### src/rtl/aoi_eval_scheduler_pkg.sv
// Shared types and helpers for the round-robin OR-AND evaluation scheduler.
package aoi_sched_pkg;

  typedef enum logic [1:0] {
    IDLE = 2'd0,
    EVAL = 2'd1,
    RESP = 2'd2
  } state_e;

  localparam int unsigned DEF_NUM_REQ = 3;
  localparam int unsigned DEF_OP_W    = 1;
  localparam int unsigned MAX_REQ     = 8;

  // First valid index after 'last', wrapping modulo n; 0 when nothing is valid.
  function automatic int unsigned rr_pick(input logic [MAX_REQ-1:0] valid,
                                          input int unsigned        last,
                                          input int unsigned        n);
    int unsigned pick;
    int unsigned idx;
    logic        found;
    pick  = 0;
    found = 1'b0;
    for (int unsigned k = 1; k <= MAX_REQ; k++) begin
      if (k <= n) begin
        idx = (last + k) % n;
        if (!found && valid[idx[2:0]]) begin
          pick  = idx;
          found = 1'b1;
        end
      end
    end
    return pick;
  endfunction

endpackage

### src/rtl/aoi_eval_scheduler_if.sv
// Request/response bundle between the operand sources, the scheduler and the result consumer.
interface aoi_sched_if #(
  parameter int unsigned NUM_REQ = 3,
  parameter int unsigned OP_W    = 1
);
  localparam int unsigned IDW = $clog2(NUM_REQ);

  logic [NUM_REQ-1:0]      req_valid;
  logic [NUM_REQ*OP_W-1:0] req_a;
  logic [NUM_REQ*OP_W-1:0] req_b;
  logic [NUM_REQ*OP_W-1:0] req_c;
  logic [NUM_REQ-1:0]      req_ready;
  logic                    rsp_valid;
  logic [OP_W-1:0]         rsp_data;
  logic [IDW-1:0]          rsp_id;
  logic                    rsp_ready;

  modport master (
    output req_valid, req_a, req_b, req_c, rsp_ready,
    input  req_ready, rsp_valid, rsp_data, rsp_id
  );

  modport slave (
    input  req_valid, req_a, req_b, req_c, rsp_ready,
    output req_ready, rsp_valid, rsp_data, rsp_id
  );

endinterface

### src/rtl/aoi_eval_scheduler_cells.sv
// Single-bit OR and AND cells forming the shared evaluation datapath.
module or_cell (
  input  logic a,
  input  logic b,
  output logic y
);
  assign y = a | b;
endmodule

module and_cell (
  input  logic a,
  input  logic b,
  output logic y
);
  assign y = a & b;
endmodule

### src/rtl/aoi_eval_scheduler_rr_arbiter.sv
// Combinational round-robin pick: searches from last_gnt+1 with wrap-around.
module rr_arbiter
  import aoi_sched_pkg::*;
#(
  parameter  int unsigned NUM_REQ = DEF_NUM_REQ,
  localparam int unsigned IDW     = $clog2(NUM_REQ)
) (
  input  logic [NUM_REQ-1:0] req_valid,
  input  logic [IDW-1:0]     last_gnt,
  output logic [IDW-1:0]     gnt,
  output logic               any_req
);

  assign gnt     = IDW'(rr_pick(MAX_REQ'(req_valid), 32'(last_gnt), NUM_REQ));
  assign any_req = |req_valid;

endmodule

### src/rtl/aoi_eval_scheduler.sv
// Round-robin scheduler sharing one bitwise (a|b)&c cell between NUM_REQ requesters.
// Define AOI_SCHED_CNT_EN to add the saturating done_cnt completion counter.
module aoi_eval_scheduler
  import aoi_sched_pkg::*;
#(
  parameter int unsigned NUM_REQ = DEF_NUM_REQ,
  parameter int unsigned OP_W    = DEF_OP_W
) (
  input  logic        clk,
  input  logic        rst_n,
  aoi_sched_if.slave  bus,
`ifdef AOI_SCHED_CNT_EN
  output logic [7:0]  done_cnt,
`endif
  output logic        busy
);

  localparam int unsigned IDW = $clog2(NUM_REQ);

  state_e             state_q, state_d;
  logic [IDW-1:0]     last_gnt, gnt, gnt_q;
  logic               any_req;
  logic               accept;
  logic [NUM_REQ-1:0] req_ready;
  logic               rsp_valid;
  logic [OP_W-1:0]    sel_a, sel_b, sel_c;
  logic [OP_W-1:0]    op_a, op_b, op_c;
  logic [OP_W-1:0]    or_y, eval_y;
  logic [OP_W-1:0]    rsp_data_q;
  logic [IDW-1:0]     rsp_id_q;

  rr_arbiter #(.NUM_REQ(NUM_REQ)) u_arb (
    .req_valid (bus.req_valid),
    .last_gnt  (last_gnt),
    .gnt       (gnt),
    .any_req   (any_req)
  );

  always_comb begin
    sel_a = '0;
    sel_b = '0;
    sel_c = '0;
    for (int unsigned i = 0; i < NUM_REQ; i++) begin
      if (gnt == IDW'(i)) begin
        sel_a = bus.req_a[i*OP_W +: OP_W];
        sel_b = bus.req_b[i*OP_W +: OP_W];
        sel_c = bus.req_c[i*OP_W +: OP_W];
      end
    end
  end

  always_ff @(posedge clk or negedge rst_n) begin
    if (!rst_n) state_q <= IDLE;
    else        state_q <= state_d;
  end

  always_comb begin
    state_d   = state_q;
    req_ready = '0;
    rsp_valid = 1'b0;
    accept    = 1'b0;
    case (state_q)
      IDLE: if (any_req) begin
        state_d        = EVAL;
        accept         = 1'b1;
        req_ready[gnt] = 1'b1;
      end
      EVAL: state_d = RESP;
      RESP: begin
        rsp_valid = 1'b1;
        if (bus.rsp_ready) state_d = IDLE;
      end
      default: state_d = IDLE;
    endcase
  end

  always_ff @(posedge clk or negedge rst_n) begin
    if (!rst_n) begin
      op_a       <= '0;
      op_b       <= '0;
      op_c       <= '0;
      gnt_q      <= '0;
      last_gnt   <= IDW'(NUM_REQ - 1);
      rsp_data_q <= '0;
      rsp_id_q   <= '0;
    end else begin
      if (accept) begin
        op_a     <= sel_a;
        op_b     <= sel_b;
        op_c     <= sel_c;
        gnt_q    <= gnt;
        last_gnt <= gnt;
      end
      if (state_q == EVAL) begin
        rsp_data_q <= eval_y;
        rsp_id_q   <= gnt_q;
      end
    end
  end

  for (genvar g = 0; g < OP_W; g++) begin : g_cell
    or_cell  u_or  (.a(op_a[g]), .b(op_b[g]), .y(or_y[g]));
    and_cell u_and (.a(or_y[g]), .b(op_c[g]), .y(eval_y[g]));
  end

`ifdef AOI_SCHED_CNT_EN
  always_ff @(posedge clk or negedge rst_n) begin
    if (!rst_n)
      done_cnt <= '0;
    else if (rsp_valid && bus.rsp_ready && done_cnt != '1)
      done_cnt <= done_cnt + 8'd1;
  end
`endif

  assign bus.req_ready = req_ready;
  assign bus.rsp_valid = rsp_valid;
  assign bus.rsp_data  = rsp_data_q;
  assign bus.rsp_id    = rsp_id_q;
  assign busy          = (state_q != IDLE);

endmodule
### src/flat_wrapper.sv
// flat-port wrapper written by rule: the top's interface ports become plain ports
module aoi_eval_scheduler_flat import aoi_sched_pkg::*;
#(
  parameter int unsigned NUM_REQ = DEF_NUM_REQ,
  parameter int unsigned OP_W    = DEF_OP_W
)
  (clk, rst_n, busy, bus_req_valid, bus_req_a, bus_req_b, bus_req_c, bus_rsp_ready, bus_req_ready, bus_rsp_valid, bus_rsp_data, bus_rsp_id);
  aoi_sched_if #(.NUM_REQ(NUM_REQ), .OP_W(OP_W)) bus_i ();
  input  logic clk;
  input  logic rst_n;
  output logic busy;
  input wire logic [$bits(bus_i.req_valid)-1:0] bus_req_valid;
  input wire logic [$bits(bus_i.req_a)-1:0] bus_req_a;
  input wire logic [$bits(bus_i.req_b)-1:0] bus_req_b;
  input wire logic [$bits(bus_i.req_c)-1:0] bus_req_c;
  input wire logic [$bits(bus_i.rsp_ready)-1:0] bus_rsp_ready;
  output wire logic [$bits(bus_i.req_ready)-1:0] bus_req_ready;
  output wire logic [$bits(bus_i.rsp_valid)-1:0] bus_rsp_valid;
  output wire logic [$bits(bus_i.rsp_data)-1:0] bus_rsp_data;
  output wire logic [$bits(bus_i.rsp_id)-1:0] bus_rsp_id;
  assign bus_i.req_valid = bus_req_valid;
  assign bus_i.req_a = bus_req_a;
  assign bus_i.req_b = bus_req_b;
  assign bus_i.req_c = bus_req_c;
  assign bus_i.rsp_ready = bus_rsp_ready;
  assign bus_req_ready = bus_i.req_ready;
  assign bus_rsp_valid = bus_i.rsp_valid;
  assign bus_rsp_data = bus_i.rsp_data;
  assign bus_rsp_id = bus_i.rsp_id;
  aoi_eval_scheduler #(.NUM_REQ(NUM_REQ), .OP_W(OP_W)) u_core (.clk(clk), .rst_n(rst_n), .bus(bus_i), .busy(busy));
endmodule
### config.mk
export PLATFORM = ihp-sg13g2
export DESIGN_NAME = aoi_eval_scheduler_flat
export DESIGN_NICKNAME = d
export VERILOG_FILES = /design/src/rtl/aoi_eval_scheduler_pkg.sv /design/src/rtl/aoi_eval_scheduler_if.sv /design/src/rtl/aoi_eval_scheduler_cells.sv /design/src/rtl/aoi_eval_scheduler_rr_arbiter.sv /design/src/rtl/aoi_eval_scheduler.sv /design/src/flat_wrapper.sv
export SDC_FILE = /design/constraint.sdc
export NUM_CORES = 1
export LEC_CHECK = 0
export BUFFER_PORTS_ARGS = -buffer_cell sg13g2_buf_2
export CAP_MARGIN = 40
export CELL_PAD_IN_SITES_DETAIL_PLACEMENT = 1
export CELL_PAD_IN_SITES_GLOBAL_PLACEMENT = 1
export CORE_AREA = 18 18 81 84
export DETAILED_ROUTE_END_ITERATION = 6
export DIE_AREA = 0 0 99 102
export PLACE_DENSITY = 0.67
export SYNTH_ARGS = -nofsm -noshare
export SYNTH_HDL_FRONTEND = slang
export SYNTH_SLANG_ARGS = --single-unit
### constraint.sdc
create_clock -name clk -period 1.2 [get_ports clk]
set_input_delay 0.24 -clock clk [delete_from_list [all_inputs] [get_ports clk]]
set_output_delay 0.24 -clock clk [all_outputs]
set_load 0.005 [all_outputs]
==> results_dict.tcl, run 1 <==
set metrics [dict create \
    cp-start-kind "register" \
    relSlewSlack_pct 93.0 \
    numCtsBuffers 3 \
    synth_flop_cell "dfrbpq_1" \
    syn_area_sq_mm 0.00106 \
    slew_viol_final 0 \
    dr_total_vias 522 \
    fmax_ghz 0.878 \
    critPathTopFamily "simple AND/OR/NAND/NOR gates" \
    r2r_cells 6 \
    fin_nets 110 \
    ys_seq_area_share_pct 50.8 \
    grt_pass1_wl_um 3490 \
    grt_usage_pct 3.16 \
    drtIter0Drc 20 \
    cts.clk_slew.worst_paths_ns 0.06 \
    rrSetupSlack_ns 0.18 \
    r2r_end "u_core.op_c$_DFFE_PN0P_" \
    p_leak_nw 164 \
    syn_inst 65 \
    dp_hpwl_um 1820 \
    vias_per_cell 5.55 \
    tap_cells 0 \
    gp_congestion 0.502 \
    hp-start "bus_rsp_ready" \
    fin_crit_sh_pct 95.0 \
    first_global_vias 582 \
    htreeDepth 1 \
    core_sq_mm 0.00401 \
    wire_per_inst_um 23.3 \
    required_ns 0.96 \
    cp.depth 4 \
    post-route-worst-setup-slack_ns 0.0604 \
    ff_latch_area_sq_um 541 \
    die_area_sq_mm 0.0101 \
    wl_um 2190 \
    setup_viol 0 \
    critical_path_class "reg -> out" \
    io_pins 23 \
    clk_latency_ns 0.16 \
    yosys-top-cells-count "11 x dfrbpq_1, 11 x inv_1, 9 x o21ai_1" \
    syn-mean-instance-area_sq_um 16.3 \
    start_util_pct 26.5 \
    endpoint_kind "output pin" \
    clock_path_buffers 2 \
    hold_class "in -> reg" \
    portBuffers 22 \
    row_count 17 \
    yosys_register_bits 11 \
    ys_warn_count 1 \
    nFillCells 306 \
    yosysUniqueCellTypes 18 \
    cts.sinks 11 \
    antenna_cells 0 \
    layoutNonFillerInstCount 94 \
    cp_slowest_cell "dfrbpq_2" \
    cp_cell_sequence "and2_2 > a221oi_1 > and2_1 > buf_2" \
    critPathLaunch "u_core.gnt_q[0]$_DFFE_PN0P_" \
    synth_fp_nets 80 \
    ant_nets 0 \
    fin_crit_ns 1.14 \
    rsz0062_at_grt "yes" \
    power_w 0.00140 \
    grt_remaining_overflow 0 \
    power_density_mw_per_mm2 1050 \
    synth_area_leader_cell "dfrbpq_1" \
    cts_hold_buf 0 \
    preCtsSetupSlack_ns 0.0430 \
    final_cell_area_sq_mm 0.00132 \
    drc 0 \
    r2r-start "u_core.gnt_q[0]$_DFFE_PN0P_" \
    crit_path_max_incr_delay_ns 0.22 \
    cts_tree "built" \
    crit_path_end "bus_req_ready[1]" \
    synth_top_area_share_pct 50.8 \
    crit_arrival_ns 0.90 \
    drv_fanout 0 \
    fin_skew_ns 0.000713 \
    synthTopCellsByArea "dfrbpq_1 51%, o21ai_1 7.7%, mux2_1 6.8%" \
    multi_input_area_sq_um 470 \
    cp_num_buf_inv 1 \
    hold_viol 0 \
    dp_cells 90 \
    placed_area_sq_mm 0.00128 \
    die-width_um 99 \
    clockRootBuffer "buf_2" \
    status "complete, no violations" \
    worst_slew_pin_slew_ns 0.174 \
    drt-pass1-iter-count 3 \
    dieHeight_um 102 \
    ir_drop_mv 4.62 \
    layout-drive-gt1-share_pct 31.9 \
    maxCapViolCount 0 \
    grt_max_degree 8 \
    syn2layout_area_growth_pct 24.8 \
    antenna_found_initial 0 \
    cp_max_fo 6 \
]
[worst register-to-register path, stage by stage, from the launching register on]
cell and delay, ns:
dfrbpq_2 0.22, and2_2 0.12, a221oi_1 0.19, buf_1 0.14, a22oi_1 0.08, o21ai_1 0.05
mux2_1 0.11
[per-stage QoR]
stage / setup TNS, ns / hold WS (ns) / util, %
after detailed placement: 0 / 0.278 / 32.0
after global routing: -0.0349 / 0.248 / 33.0
after CTS: 0 / 0.254 / 32.8
after floorplan: 0 / 0.270 / -
final: 0 / 0.259 / 33.0
after global placement: 0 / 0.272 / 32.0
[area by class of cell]
cell class / count / share of cell area [%]
inverters: 11 / 4.52
multi-input cells: 43 / 35.5
repair buffers: 25 / 16.7
clock buffers: 3 / 2.05
flip-flops and latches: 11 / 40.8
clock inverters: 1 / 0.411
[state kept, by name, indices dropped and copies added (netlist names)]
register,flops
u_core.state_q,2
u_core.bus.rsp_data,1
u_core.bus.rsp_id,2
u_core.op_a,1
u_core.gnt_q,2
u_core.last_gnt,1
u_core.op_c,1
u_core.op_b,1
[cells by family (layout without fill, tap and decap cells)]
logic type,Yosys count,count (layout),synth area share [%]
simple gates,20,20,18.0
compound gates,19,19,18.8
flops,11,11,50.8
buf+inv,11,40,5.64
mux,4,4,6.84
[worst min path at each step]
| stage | end | slack, ns | depth (start not counted) |
|---|---|---|---|
| after floorplan | u_core.bus.rsp_data$_DFFE_PN0P_ | 0.27 | 2 |
| after CTS | u_core.state_q[1]$_DFFE_PN0P_ | 0.25 | 3 |
| after global placement | u_core.bus.rsp_data$_DFFE_PN0P_ | 0.27 | 2 |
| final | u_core.state_q[1]$_DFFE_PN0P_ | 0.26 | 3 |
| after detailed placement | u_core.bus.rsp_id[0]$_DFFE_PN0P_ | 0.28 | 2 |
| after global routing | u_core.state_q[1]$_DFFE_PN0P_ | 0.25 | 3 |
[power by group]
part	switching, W	internal (W)
registers	0.0000717	0.000732
logic	0.000222	0.000246
clock network	0.0000727	0.0000524
total	0.000367	0.00103
[placed cells by master (no fill, tap or decap), types with 2 or more instances in the layout]
master    count
a21o_1        2
a221oi_1      2
a22oi_1       5
and3_1        3
buf_1         3
buf_2        25
dfrbpq_1     10
inv_1        12
mux2_1        4
nand2_1       4
nand2b_1      3
nor2_2        2
nor2b_1       3
o21ai_1       9
[timing repair]
item,in CTS,in global routing
endpoints found under the setup margin,1,3
setup buffers,0,0
cloned,0,0
pin swaps,1,2
gates resized for setup,0,3
[layer usage]
metal | routed length (um) | track usage [%]
Metal5 | 0 | 0
Metal4 | 0 | 0
Metal3 | 994 | 4.98
Metal2 | 1190 | 7.95
(Power assumes the default switching activity.)
==> run 2, diff against run 1 <==
--- a/config.mk
+++ b/config.mk
@@ -12,7 +12,8 @@
 export CORE_AREA = 18 18 81 84
 export DETAILED_ROUTE_END_ITERATION = 6
 export DIE_AREA = 0 0 99 102
-export PLACE_DENSITY = 0.67
+export PLACE_DENSITY_LB_ADDON = 0.1
 export SYNTH_ARGS = -nofsm -noshare
 export SYNTH_HDL_FRONTEND = slang
+export SYNTH_HIERARCHICAL = 1
 export SYNTH_SLANG_ARGS = --single-unit
==> constraint.sdc (replaced) <==
create_clock -name clk -period 1.1 [get_ports clk]
set_input_delay 0.22 -clock clk [delete_from_list [all_inputs] [get_ports clk]]
set_output_delay 0.22 -clock clk [all_outputs]
set_load 0.005 [all_outputs]
==> results_dict.tcl, run 2 <==
set metrics [dict create \
    status "finished, violations left" \
    violations "negative setup slack" \
    grt_remaining_overflow 0 \
    cts.sinks 11 \
    dp_cells 96 \
    cts_tree "built" \
    cp_cell_sequence "inv_4 > a21o_1 > a221oi_1 > buf_2 > inv_2 > nor3_2 > buf_2" \
    cts_hold_buf 0 \
    htreeDepth 1 \
    layoutNonFillerInstCount 108 \
    numCtsBuffers 3 \
    crit_arrival_ns 0.98 \
    crit_top_cell "buf_2" \
    placed_area_sq_mm 0.00138 \
    p_leak_nw 154 \
    synth_fp_nets 73 \
    setup_viol 3 \
    yosys_register_bits 11 \
    grt_pass1_wl_um 3880 \
    die-width_um 99 \
    critical_path_class "reg -> out" \
    row_count 17 \
    maxCapViolCount 0 \
    dp_hpwl_um 1890 \
    rsz0062_at_grt "yes" \
    r2r_end "u_core/op_b$_DFFE_PN0P_" \
    syn2layout_area_growth_pct 47.2 \
    portBuffers 22 \
    yosysUniqueCellTypes 16 \
    wire_per_inst_um 21.4 \
    synth_flop_cell "dfrbpq_1" \
    antenna_found_initial 0 \
    tap_cells 0 \
    fmax_ghz 0.834 \
    syn-mean-instance-area_sq_um 18.0 \
    yosysMostFrequentCell "dfrbpq_1" \
    grt_max_degree 8 \
    grt_usage_pct 3.58 \
    cp_slowest_cell "dfrbpq_2" \
    clockRootBuffer "buf_2" \
    ir_drop_mv 5.35 \
    dr_total_vias 531 \
    die_area_sq_mm 0.0101 \
    syn_area_sq_mm 0.00105 \
    relSlewSlack_pct 93.9 \
    drv_fanout 0 \
    final_cell_area_sq_mm 0.00154 \
    gp_congestion 0.509 \
    cts.clk_slew.worst_paths_ns 0.06 \
    cp-start-kind "register" \
    clock_path_buffers 2 \
    post-route-worst-setup-slack_ns -0.0992 \
    drt-pass1-iter-count 2 \
    required_ns 0.88 \
    hold_depth 3 \
    ys_seq_area_share_pct 51.6 \
    rrSetupSlack_ns 0 \
    slew_viol_final 0 \
    fin_nets 124 \
    cp_max_fo 5 \
    fin_crit_ns 1.20 \
    start_util_pct 26.1 \
    ys_warn_count 7 \
    drtIter0Drc 17 \
    r2r-start "u_core/last_gnt[1]$_DFFE_PN1P_" \
    wl_um 2310 \
    worst_slew_pin_slew_ns 0.154 \
    final_common_cell "buf_2" \
    io_pins 23 \
    yosys-top-cells-count "11 x dfrbpq_1, 9 x mux2_1, 7 x inv_1" \
    hold_end "u_core/state_q[1]$_DFFE_PN0P_" \
    critPathLaunch "u_core/last_gnt[1]$_DFFE_PN1P_" \
    ant_nets 0 \
    fin_skew_ns 0.00111 \
    layout-drive-gt1-share_pct 39.8 \
    power_density_mw_per_mm2 1120 \
    drc 0 \
    hp-start "bus_rsp_ready" \
    fin_crit_sh_pct 109 \
    dieHeight_um 102 \
    synth_area_leader_cell "dfrbpq_1" \
    clk_latency_ns 0.16 \
    hold_class "in -> reg" \
    core_sq_mm 0.00401 \
    synth_top_area_share_pct 51.6 \
    synthTopCellsByArea "dfrbpq_1 52%, mux2_1 16%, a21oi_1 5.2%" \
    crit_path_max_incr_delay_ns 0.21 \
    first_global_vias 650 \
    layout_common_cells "29 x buf_2, 17 x buf_1, 10 x dfrbpq_1" \
    hold_viol 0 \
    r2r_cells 8 \
    endpoint_kind "output pin" \
    antenna_cells 0 \
    vias_per_cell 4.92 \
    syn_inst 58 \
]
==> run 2: how the worst max path moves through the flow <==
stage / end / slack (ns) / depth (start not counted)
after global placement: u_core/op_a$_DFFE_PN0P_ / -0.05 / 7
after global routing: bus_req_ready[2] / -0.19 / 7
after CTS: bus_req_ready[2] / -0.12 / 7
after detailed placement: bus_req_ready[2] / -0.06 / 7
after floorplan: u_core/op_a$_DFFE_PN0P_ / -0.08 / 5
final: bus_req_ready[2] / -0.1 / 7
==> run 2: what timing repair did <==
action	CTS	global route
endpoints found under the setup margin	3	7
resized for setup	11	5
setup buffers	11	1
pin swaps	6	4
==> run 2: per-layer routing <==
layer	routed length [um]	part of all wire (%)	global-route usage (%)	up-vias
Metal1	-	-	-	311
Metal2	1210	52	8.51	220
Metal3	1100	48	6.02	0
Metal4	0	0	0	0
Metal5	0	0	0	-
==> run 2: through the flow <==
stage / power, W / setup slack (ns) / TNS (ns) / util, % / hold WS (ns)
after CTS: 0.00171 / -0.117 / -0.465 / 38.1 / 0.240
final: 0.00172 / -0.0992 / -0.268 / 38.4 / 0.250
after global routing: 0.00185 / -0.190 / -0.767 / 38.4 / 0.246
after detailed placement: 0.00150 / -0.0609 / -0.253 / 34.3 / 0.290
after global placement: 0.00150 / -0.0469 / -0.198 / 34.3 / 0.282
after floorplan: 0.00124 / -0.0763 / -0.219 / - / 0.259
==> run 2: layout make-up <==
class,instances,area (sq um)
Clock inverter,1,5.44
Inverter,8,61.7
Sequential cell,11,541
Timing Repair Buffer,46,421
Clock buffer,3,27.2
Fill cell,294,2470
Multi-Input combinational cell,39,483
==> run 2: critical path: cells and delay by family (launching register included) <==
family                 cells  cell delay, ns
AO/OA/AOI/OAI              2            0.22
buffers and inverters      4            0.30
flip-flops                 1            0.21
AND/OR/NAND/NOR            1            0.08
==> run 2: cells by family (layout without fill, tap and decap cells) <==
family          after synthesis  in the layout  share of synthesized area [%]
compound gates               12             12                           12.3
flops                        11             11                           51.6
buf+inv                       8             58                           4.69
mux                           9              9                           15.6
simple gates                 18             18                           15.8
==> run 2: power breakdown <==
| part | switching, W | internal (W) |
|---|---|---|
| clock network | 0.0000790 | 0.0000571 |
| registers | 0.0000677 | 0.000801 |
| logic | 0.000293 | 0.000420 |
